## src/rtl/hazard_pkg.sv

```systemverilog
// hazard_pkg: shared register-address width, address type and forward-select encodings
package hazard_pkg;
  localparam int DEF_REG_ADDR_W = 5;
  localparam logic [1:0] FWD_REG = 2'b00;
  localparam logic [1:0] FWD_WB  = 2'b01;
  localparam logic [1:0] FWD_MEM = 2'b10;
  typedef logic [DEF_REG_ADDR_W-1:0] reg_addr_t;
endpackage

```

## src/rtl/long_op_tracker.sv

```systemverilog
// long_op_tracker: latency counter and per-register pending bits for the single long-latency unit
module long_op_tracker #(
  parameter int REG_ADDR_W = 5,
  parameter int LAT_W = 6
) (
  input  logic                     clk,
  input  logic                     rst,
  input  logic                     issue,
  input  logic [REG_ADDR_W-1:0]    issue_rd,
  input  logic [LAT_W-1:0]         issue_lat,
  output logic [2**REG_ADDR_W-1:0] pending,
  output logic                     busy,
  output logic                     lu_wb_valid,
  output logic [REG_ADDR_W-1:0]    lu_wb_rd
);
  logic [LAT_W-1:0]      cnt;
  logic [REG_ADDR_W-1:0] lu_rd;
  assign lu_wb_valid = busy && cnt == LAT_W'(1);
  assign lu_wb_rd = lu_rd;
  always_ff @(posedge clk) begin
    if (rst) begin
      pending <= '0;
      busy <= 1'b0;
      cnt <= '0;
      lu_rd <= '0;
    end else begin
      if (lu_wb_valid) begin
        busy <= 1'b0;
        pending[lu_rd] <= 1'b0;
      end else if (busy) cnt <= cnt - LAT_W'(1);
      // issue comes last so a same-register set beats the retire clear
      if (issue) begin
        busy <= 1'b1;
        cnt <= issue_lat == '0 ? LAT_W'(1) : issue_lat;
        lu_rd <= issue_rd;
        if (issue_rd != '0) pending[issue_rd] <= 1'b1;
      end
    end
  end
endmodule

```

## src/rtl/hazard_scoreboard.sv

```systemverilog
// hazard_scoreboard: forwarding, load-use and scoreboard stalls, branch flushes for the 5-stage RV32 pipeline
module hazard_scoreboard
  import hazard_pkg::*;
#(
  parameter int REG_ADDR_W = DEF_REG_ADDR_W,
  parameter int MAX_LAT = 34,
  localparam int LAT_W = $clog2(MAX_LAT + 1)
) (
  input  logic                  clk,
  input  logic                  rst,
  input  logic                  decode_valid,
  input  logic [REG_ADDR_W-1:0] decode_rs_1,
  input  logic [REG_ADDR_W-1:0] decode_rs_2,
  input  logic [REG_ADDR_W-1:0] decode_rd,
  input  logic                  decode_long,
  input  logic [LAT_W-1:0]      decode_long_lat,
  input  logic                  execute_pc_src,
  input  logic                  execute_result_src_0,
  input  logic [REG_ADDR_W-1:0] execute_rs_1,
  input  logic [REG_ADDR_W-1:0] execute_rs_2,
  input  logic [REG_ADDR_W-1:0] execute_rd,
  input  logic [REG_ADDR_W-1:0] memory_rd,
  input  logic [REG_ADDR_W-1:0] writeback_rd,
  input  logic                  memory_reg_write,
  input  logic                  writeback_reg_write,
  output logic                  fetch_stall,
  output logic                  decode_stall,
  output logic                  decode_flush,
  output logic                  execute_flush,
  output logic [1:0]            execute_forward_a,
  output logic [1:0]            execute_forward_b,
  output logic                  lu_wb_valid,
  output logic [REG_ADDR_W-1:0] lu_wb_rd,
  output logic                  lu_busy
);
  logic [2**REG_ADDR_W-1:0] pending;
  logic busy, wb_valid, lw_stall, sb_stall, stall, issue;
  function automatic logic [1:0] fwd(input logic [REG_ADDR_W-1:0] rs, mrd, wrd, input logic mwe, wwe);
    return rs == '0 ? FWD_REG : (mwe && rs == mrd) ? FWD_MEM : (wwe && rs == wrd) ? FWD_WB : FWD_REG;
  endfunction
  always_comb begin
    lw_stall = execute_result_src_0 && execute_rd != '0 &&
               (decode_rs_1 == execute_rd || decode_rs_2 == execute_rd);
    sb_stall = decode_valid && ((pending[decode_rs_1] && decode_rs_1 != '0) ||
               (pending[decode_rs_2] && decode_rs_2 != '0) ||
               (pending[decode_rd] && decode_rd != '0) || (decode_long && busy));
    stall = lw_stall || sb_stall;
    issue = !rst && decode_valid && decode_long && !stall && !execute_pc_src;
  end
  long_op_tracker #(.REG_ADDR_W(REG_ADDR_W), .LAT_W(LAT_W)) u_trk (
    .clk(clk), .rst(rst), .issue(issue), .issue_rd(decode_rd), .issue_lat(decode_long_lat),
    .pending(pending), .busy(busy), .lu_wb_valid(wb_valid), .lu_wb_rd(lu_wb_rd)
  );
  // reset overrides every control output so the pipeline sees bubbles only
  assign fetch_stall = !rst && stall;
  assign decode_stall = !rst && stall;
  assign decode_flush = rst || execute_pc_src;
  assign execute_flush = rst || stall || execute_pc_src;
  assign execute_forward_a = rst ? FWD_REG : fwd(execute_rs_1, memory_rd, writeback_rd, memory_reg_write, writeback_reg_write);
  assign execute_forward_b = rst ? FWD_REG : fwd(execute_rs_2, memory_rd, writeback_rd, memory_reg_write, writeback_reg_write);
  assign lu_wb_valid = !rst && wb_valid;
  assign lu_busy = !rst && busy;
endmodule

```

## config.mk

```make
export PLATFORM = ihp-sg13g2
export DESIGN_NAME = hazard_scoreboard
export DESIGN_NICKNAME = d
export VERILOG_FILES = /design/src/rtl/hazard_pkg.sv /design/src/rtl/long_op_tracker.sv /design/src/rtl/hazard_scoreboard.sv
export SDC_FILE = /design/constraint.sdc
export NUM_CORES = 1
export LEC_CHECK = 0
export BUFFER_PORTS_ARGS = -buffer_cell sg13g2_buf_2
export CORE_MARGIN = 24
export CORE_UTILIZATION = 63
export DETAILED_ROUTE_END_ITERATION = 16
export PLACE_DENSITY_LB_ADDON = 0.12
export SETUP_SLACK_MARGIN = 0.5
export SLEW_MARGIN = 20
export SYNTH_ARGS = -nofsm -noshare
export SYNTH_HDL_FRONTEND = slang
export SYNTH_SLANG_ARGS = --single-unit
```

## constraint.sdc

```tcl
create_clock -name clk -period 2.2 [get_ports clk]
set_input_delay 0.22 -clock clk [delete_from_list [all_inputs] [get_ports clk]]
set_output_delay 0.22 -clock clk [all_outputs]
set_load 0.1 [all_outputs]
```

==> results of run 1 <==
[worst max-delay path, stage by stage (launching register included)]
cell,delay [ps]
dfrbpq_2,190
buf_1,90
mux2_1,120
a221oi_1,140
nor4_1,70
nand2b_1,90
or4_1,240
o21ai_1,220
nand3_1,170
buf_8,150
[state kept, by name, summed over array words and instances, names as in the netlist]
register / flops
u_trk.busy: 1
u_trk.cnt: 6
u_trk.lu_wb_rd: 5
u_trk.pending: 32
[layout make-up]
class,instances,area (um^2),area share
clock inverter,4,21.8,0.00275
inverter,17,92.5,0.0117
multi-input combinational,355,4120,0.520
tie,44,319,0.0403
timing repair buffer,112,1060,0.134
sequential,44,2180,0.275
clock buffer,9,131,0.0165
[repair_timing]
action / CTS / global route
setup endpoints to repair: 6 / 46
pin swaps: 6 / 6
setup buffers: 5 / 8
hold endpoints to repair: 0 / 0
gates resized for setup: 22 / 13
[cell usage after synthesis]
| master | count | area [um^2] |
|---|---|---|
| nor3_2 | 2 | 32.7 |
| a221oi_1 | 2 | 29.0 |
| a21oi_1 | 8 | 72.6 |
| buf_2 | 3 | 27.2 |
| or3_1 | 1 | 12.7 |
| nand4_1 | 8 | 87.1 |
| dfrbpq_1 | 44 | 2160 |
| xnor2_1 | 14 | 203 |
| nand2_1 | 42 | 305 |
| buf_1 | 18 | 131 |
| or2_1 | 2 | 18.1 |
| nand3_1 | 11 | 99.8 |
| buf_8 | 9 | 212 |
| inv_1 | 17 | 92.5 |
| or3_2 | 1 | 14.5 |
| xor2_1 | 18 | 261 |
| and3_1 | 2 | 25.4 |
| buf_16 | 2 | 90.7 |
| a22oi_1 | 7 | 75.9 |
| nor2_1 | 21 | 152 |
| or4_1 | 3 | 43.5 |
| nand3b_1 | 7 | 88.9 |
| nor2b_1 | 47 | 426 |
| mux2_1 | 27 | 490 |
| tiehi | 1 | 7.26 |
| nor4_1 | 11 | 120 |
| nor3_1 | 18 | 163 |
| and2_1 | 10 | 90.7 |
| buf_4 | 2 | 29.0 |
| mux4_1 | 15 | 572 |
| nand2b_1 | 13 | 118 |
| a21o_1 | 2 | 25.4 |
| o21ai_1 | 63 | 572 |
[through the flow]
| stage | power [mW] | hold slack [ps] |
|---|---|---|
| after floorplan | 1.31 | 254 |
| final | 1.72 | 189 |
| after global placement | 1.37 | 282 |
| after detailed placement | 1.37 | 282 |
| after global routing | 1.78 | 166 |
| after CTS | 1.71 | 177 |
[logic make-up after synthesis]
group           after synthesis  synth area share
simple gates                199             0.263
compound gates               82             0.113
buf+inv                      51            0.0851
flops                        44             0.315
mux                          42             0.155
xor+xnor                     32            0.0679
other cells                   1           0.00106
[placed cells by master (no fill, tap or decap), types with 10 or more instances in the layout]
cell      count
buf_4        14
dfrbpq_2     13
nand2b_1     13
dfrbpq_1     31
nor3_1       18
xor2_1       18
o21ai_1      63
mux4_1       15
nor2b_1      47
nor4_1       10
tiehi        44
nand2_1      42
buf_1        32
buf_2        70
nor2_1       21
and2_1       10
nand3_1      11
mux2_1       27
xnor2_1      14
inv_1        21
[power groups by stage]
stage / Clock [mW] / Sequential [mW] / Combinational (mW)
floorplan: 0 / 1.12 / 0.191
global placement: 0 / 1.12 / 0.249
detailed placement: 0 / 1.12 / 0.255
CTS: 0.351 / 1.10 / 0.261
global route: 0.387 / 1.10 / 0.291
finish: 0.350 / 1.10 / 0.272
[final timing paths]
| check | cells past startpoint | to | slack [ps] | from |
|---|---|---|---|---|
| worst max register to register | 12 | u_trk.lu_wb_rd[3] | 400 | u_trk.pending[6] |
| worst max-delay path | 9 | execute_flush | 260 | u_trk.pending[6] |
| worst min-delay path | 2 | u_trk.cnt[2] | 190 | decode_long_lat[2] |
| worst min register to register | 2 | u_trk.pending[0] | 310 | u_trk.pending[0] |
[layer usage]
metal / track usage / part of all wire / up-vias
Metal1: - / - / 1845
Metal2: 0.218 / 0.44 / 1769
Metal4: 0.00542 / 0.088 / 7
Metal5: 0 / 0.0037 / -
Metal3: 0.152 / 0.47 / 244
==> out/qor.yml, run 1 <==
grt_usage: 0.0919
io_buffers: 68
finalHoldViolations: 0
power_frac_seq: 0.639
finalWorstSetupSlack_ps: 264
tritoncts: "done"
crit_arrival_ps: 1720
utilization: 0.773
clkPwrFrac: 0.203
finalNetCount: 637
ir_drop_mv: 8.99
combPwrFrac: 0.158
worst_pin_slew_ps: 523
num_vias: 3865
drcViolationCount: 0
setup_viol: 0
gp_congestion: 0.564
cts_sinks: 44
fillers: 443
maxCapViolations: 0
routed_wl_um: 16100
wire_per_inst_um: 27.6
taps: 0
stdcell_count: 585
dpl.hpwl_um: 12800
dpl_cell_area_mm2: 0.00751
grt_overflow: 0
grt_max_degree: 9
start_util: 0.669
grt_pass1_wl_um: 24600
max_slew_margin: 0.791
path_class: "flip-flop to output port"
drt_first_pass_iters: 5
p_leak_nw: 190
clk_path_buf_depth: 2
switching_share: 0.202
cts_inserted_buffers: 9
p_int_mw: 1.38
pre_cts_slack_ps: 264
finClkSkew_ps: 13.3
yosysWarnings: 1
drt-initial-drc-count: 283
switching_power_mw: 0.349
hp-class: "input port to flip-flop"
syn_inst: 451
htreeDepth: 3
ys_seq_elements: 44
wl_metal2_um: 7040
num_rows: 26
required_ps: 1980
fin_setup_tns_ps: 0
ant_nets: 0
status: "complete, no violations"
avgViaCountPerCell: 6.61
drive_gt1_frac: 0.183
drv_fanout: 0
die_h_um: 152
synth_area_mm2: 0.00684
synth.yosys.seq_area_share: 0.315
coreArea_mm2: 0.0102
fin_crit_sh: 0.880
die_x_um: 152
ios: 69
die_area_mm2: 0.0232
avgSynthCellArea_um2: 15.2
antenna_found_initial: 0
dp.cells: 559
postCtsHoldBufs: 0
clk_latency_ps: 240
ys_types: 33
power.density_mw_per_mm2: 218
clk_pin_slew_worst_paths_ps: 50
cp_max_fo: 3
rsz0062_at_grt: "true"
area_delta_synth_final_pct: 15.7
root_buffer: "buf_4"
critPathCaptureType: "output port"
design_area_mm2: 0.00792
layout_min_cycle_time_ps: 1940
grt_pass1_vias: 3754
cp-start-kind: "flip-flop"
route.metal3.wl_um: 7610
max_freq_mhz: 516
route.metal4.wl_um: 1420
drv_slew: 0
n_antenna_cell: 0
Power figures use the tool's default switching activity.
==> run 2, diff against run 1 <==
Settings changed: ABC_AREA set to 1, CORE_UTILIZATION 63 to 64.
==> run 2 against run 1 <==
Global-route usage grew 0.66 points. Clock skew shrank 4.2 ps. Core utilization shrank 1.2 points. First-iteration DRC count is 82% higher. Setup slack improved by 270 ps. Non-clock buffer count is 1 lower. Critical path depth up 3. Via count increased by 20%. Sequential share of layout area decreased by 2.6 points. Largest cell class unchanged. Largest power group unchanged. Highest routed layer unchanged.
==> out/qor.yml, run 2 <==
dpl.hpwl_um: 14600
routed_wl_um: 17900
coreArea_mm2: 0.0115
fin_setup_tns_ps: 0
grt_usage: 0.0985
status: "complete, no violations"
largest_reg_flops: 32
power_frac_seq: 0.612
die_x_um: 157
clkPwrFrac: 0.190
area_delta_synth_final_pct: 14.9
critPathBufInv: 3
cts_sinks: 44
ios: 69
cp-start-kind: "flip-flop"
grt_pass1_vias: 4464
synth_flop_cell: "dfrbpq_1"
crit_arrival_ps: 1440
taps: 0
maxCapViolations: 0
drt_first_pass_iters: 4
synth_area_mm2: 0.00764
finClkSkew_ps: 9.05
drv_fanout: 0
avgSynthCellArea_um2: 12.0
drcViolationCount: 0
synth.yosys.seq_area_share: 0.282
critPathCaptureType: "output port"
ir_drop_mv: 2.80
ys_types: 33
yosysMostFrequentCell: "nand2_1"
fillers: 553
combPwrFrac: 0.198
num_vias: 4629
layout_min_cycle_time_ps: 1660
gp_congestion: 0.563
antenna_found_initial: 0
clk_path_buf_depth: 2
n_antenna_cell: 0
multi_input_area_mm2: 0.00456
die_area_mm2: 0.0247
syn_inst: 636
switching_power_mw: 0.415
finalNetCount: 822
layout_common_cells: "nand2_1, nor2_1, buf_2, nand3_1, inv_1"
power.total_mw: 1.80
cp_top_family: "simple AND/OR/NAND/NOR gates"
die_h_um: 157
worst_pin_slew_ps: 467
ys_seq_elements: 44
switching_share: 0.230
tritoncts: "done"
htreeDepth: 3
yosysTopAreaCell: "dfrbpq_1"
drive_gt1_frac: 0.262
path_class: "flip-flop to output port"
design_area_mm2: 0.00878
cp_slowest_cell: "dfrbpq_2"
drv_slew: 0
cts_inserted_buffers: 9
seqCellArea_mm2: 0.00218
pre_cts_slack_ps: 184
yosys.area.top_type_share: 0.282
start_util: 0.663
finalHoldViolations: 0
wire_per_inst_um: 23.3
ant_nets: 0
num_rows: 28
fin_hold_ws_ps: 256
power.density_mw_per_mm2: 205
max_slew_margin: 0.814
p_int_mw: 1.39
io_buffers: 68
root_buffer: "buf_4"
cpMostUsedCell: "nor2_2"
finalWorstSetupSlack_ps: 536
yosysWarnings: 1
grt_max_degree: 9
layout.cells.most_common: "nand2_1"
avgViaCountPerCell: 6.01
clk_latency_ps: 230
synth_common_cells: "nand2_1, nor2_1, nand3_1"
rsz0062_at_grt: "true"
cp_max_fo: 3
max_freq_mhz: 601
largest-register: "u_trk.pending"
dpl_cell_area_mm2: 0.00836
cpPeakStageDelay_ps: 200
grt_overflow: 0
clk_pin_slew_worst_paths_ps: 50
drt-initial-drc-count: 516
p_leak_nw: 221
grt_pass1_wl_um: 27900
yosys-top-cells-area: "dfrbpq_1, nand2_1, nor2_1"
required_ps: 1980
hp-class: "input port to flip-flop"
fin_crit_sh: 0.756
worstPathCellList: "inv_1, o21ai_1, nand2_1, a21oi_1, nor2_2, a21oi_2, nor2_2, nand3_1, a21oi_2, nor2_2, buf_8, buf_16"
setup_viol: 0
[run 2: cell types whose count changed after synthesis, sizes merged, moves of 9 or more]
cell   change
nand3     +46
o21ai     -47
a21oi     +19
mux4      -15
a22oi     +29
nand2    +106
mux2      -27
inv       +49
and2       -9
nor2      +94
nor2b     -34
[run 2: timing repair]
action | in CTS | in global routing
gates resized for setup | 25 | 34
setup buffers | 3 | 4
setup endpoints to repair | 19 | 41
pin swaps | 7 | 11
hold buffers | 0 | 0
hold endpoints to repair | 0 | 0
[run 2: area by class of cell]
cell class / count / share of cell area
sequential: 44 / 0.249
tie: 44 / 0.0364
inverter: 66 / 0.0473
clock inverter: 4 / 0.00248
multi-input combinational: 492 / 0.519
timing repair buffer: 111 / 0.131
clock buffer: 9 / 0.0149
[run 2: cells by family (layout without fill, tap and decap cells)]
family                 after synthesis  in the layout  share of synthesized area
AND/OR/NAND/NOR                    387            387                      0.430
other                                1             44                   0.000950
XOR/XNOR                            25             25                     0.0475
buffers and inverters               99            190                      0.135
flip-flops                          44             44                      0.282
AO/OA/AOI/OAI                       80             80                      0.105
[run 2: per-layer routing]
metal	GRT usage	part of all wire	vias to the layer above	wire length (um)
Metal2	0.249	0.49	2087	8710
Metal4	0.00373	0.072	5	1290
Metal5	0	0.0011	-	20
Metal1	-	-	2319	-
Metal3	0.153	0.44	218	7890
[run 2: final timing paths]
kind,start,to,slack [ps],depth (start not counted)
max,u_trk.pending[16],fetch_stall,540,12
min,decode_rd[4],u_trk.lu_wb_rd[4],260,3
max reg2reg,u_trk.pending[16],u_trk.cnt[1],610,16
min reg2reg,u_trk.pending[0],u_trk.pending[0],320,2
[run 2: through the flow]
step,utilization,std cells
6_report,0.761,770
4_1_cts,0.749,766
3_3_place_gp,0.725,750
5_1_grt,0.761,770
3_5_place_dp,0.725,750
2_1_floorplan,-,679
[run 2: tightest hold or removal path, cell delays in order]
cell	delay (ps)
buf_2	100
o21ai_1	100
a21oi_1	30
[run 2: power groups by stage]
stage                     combinational (mW)  clock [mW]  sequential, mW
after detailed placement               0.331           0            1.12
after global routing                   0.386       0.388            1.10
final                                  0.356       0.343            1.10
after floorplan                        0.232           0            1.12
after CTS                              0.342       0.349            1.10
after global placement                 0.321           0            1.12
==> run 3, diff against run 2 <==
Settings changed: CORE_UTILIZATION 64 to 54.
Clock period 2.2 ns to 1.51 ns, I/O delays scaled along.
==> run 3 against run 2 <==
The flow now finishes with violations (setup timing). Total power up 55%. Via count up 21%. First-iteration DRC count down 1.4%. Clock power up 52%. Critical endpoint is now u_trk.pending[26]. Largest cell class unchanged. Largest power group unchanged.
==> out/qor.yml, run 3 (same netlist as run 2, synthesis figures left out) <==
status: "finished, violations left"
violations: "setup timing"
power.density_mw_per_mm2: 262
finalWorstSetupSlack_ps: -345
finalHoldViolations: 0
layout_min_cycle_time_ps: 1850
clk_path_buf_depth: 2
drcViolationCount: 0
grt_pass1_vias: 5041
grt_usage: 0.102
fin_setup_tns_ps: -12870
grt_overflow: 0
largest-register: "u_trk.pending"
cp-start-kind: "flip-flop"
root_buffer: "buf_4"
setup_viol: 46
dp.cells: 838
finClkSkew_ps: 10.4
clk_latency_ps: 240
max_freq_mhz: 539
critPathCaptureType: "flip-flop"
htreeDepth: 3
drv_slew: 0
largest_reg_flops: 32
layout_common_cells: "buf_1, nand2_1, nor2_1, buf_2, nand3_1"
taps: 0
coreArea_mm2: 0.0134
gp_congestion: 0.577
finalNetCount: 937
cp_max_fo: 8
postCtsHoldBufs: 0
num_rows: 30
power.total_mw: 2.80
dpl.hpwl_um: 16200
required_ps: 1620
io_buffers: 68
design_area_mm2: 0.0107
rsz0062_at_grt: "true"
drt_first_pass_iters: 5
die_area_mm2: 0.0279
crit_arrival_ps: 1970
tritoncts: "done"
routed_wl_um: 24100
seqCellArea_mm2: 0.00219
cts_sinks: 44
drv_fanout: 0
fillers: 556
avgViaCountPerCell: 6.31
ios: 69
stdcell_count: 885
fin_hold_ws_ps: 202
maxCapViolations: 0
clk_pin_slew_worst_paths_ps: 50
worst_pin_slew_ps: 512
start_util: 0.569
hp-class: "input port to flip-flop"
fin_crit_sh: 1.23
die_h_um: 167
cts_inserted_buffers: 9
drive_gt1_frac: 0.298
max_slew_margin: 0.796
pre_cts_slack_ps: -509
p_leak_nw: 267
grt_max_degree: 9
multi_input_area_mm2: 0.00463
n_antenna_cell: 0
utilization: 0.797
drt-initial-drc-count: 509
antenna_found_initial: 0
die_x_um: 167
dpl_cell_area_mm2: 0.00929
area_delta_synth_final_pct: 40.2
grt_pass1_wl_um: 33400
wire_per_inst_um: 27.2
num_vias: 5584
path_class: "flip-flop to flip-flop"
layout.cells.most_common: "buf_1"
ant_nets: 0
ir_drop_mv: 10.2
[run 3: path summary, 6_finish.rpt]
check / startpoint / to / slack [ps] / cells after the start
worst min register to register: u_trk.pending[9] / u_trk.pending[9] / 380 / 2
worst min-delay path: decode_long_lat[2] / u_trk.cnt[2] / 200 / 5
worst max register to register: u_trk.pending[16] / u_trk.pending[26] / -340 / 20
worst max-delay path: u_trk.pending[16] / u_trk.pending[26] / -340 / 20
[run 3: area by class of cell]
| type | count | share of cell area |
|---|---|---|
| clock inverter | 4 | 0.00203 |
| timing repair buffer | 226 | 0.278 |
| sequential | 44 | 0.204 |
| tie | 44 | 0.0298 |
| inverter | 66 | 0.0415 |
| multi-input combinational | 492 | 0.432 |
| clock buffer | 9 | 0.0122 |
[run 3: critical path, cell delays in order, from the launching register on]
cell	delay, ps
dfrbpq_2	190
buf_2	90
nand2_2	50
nand2_2	60
nor2_2	80
nor2_2	40
nor2_2	70
nand2_2	50
nor2_2	60
nor2b_2	40
nor2b_2	50
nand3_1	160
nand2_1	80
nand4_1	140
buf_1	110
buf_4	90
inv_8	40
buf_16	70
buf_16	70
a22oi_1	80
nor2_2	110
[run 3: power breakdown]
| part | switching, mW | total [mW] | internal, mW |
|---|---|---|---|
| clock | 0.293 | 0.521 | 0.227 |
| combinational | 0.374 | 0.673 | 0.300 |
| sequential | 0.0124 | 1.61 | 1.60 |
| total | 0.679 | 2.80 | 2.12 |
[run 3: what timing repair did]
item | CTS | global route
setup buffers | 24 | 10
gates resized for setup | 88 | 37
setup endpoints to repair | 52 | 52
pin swaps | 31 | 37
[run 3: layer usage]
layer   wire length (um)  vias up  GRT usage
Metal5               150        -    0.00125
Metal4              3200       24    0.00700
Metal3              9480      489      0.150
Metal2             11200     2516      0.264
Metal1                 -     2555          -
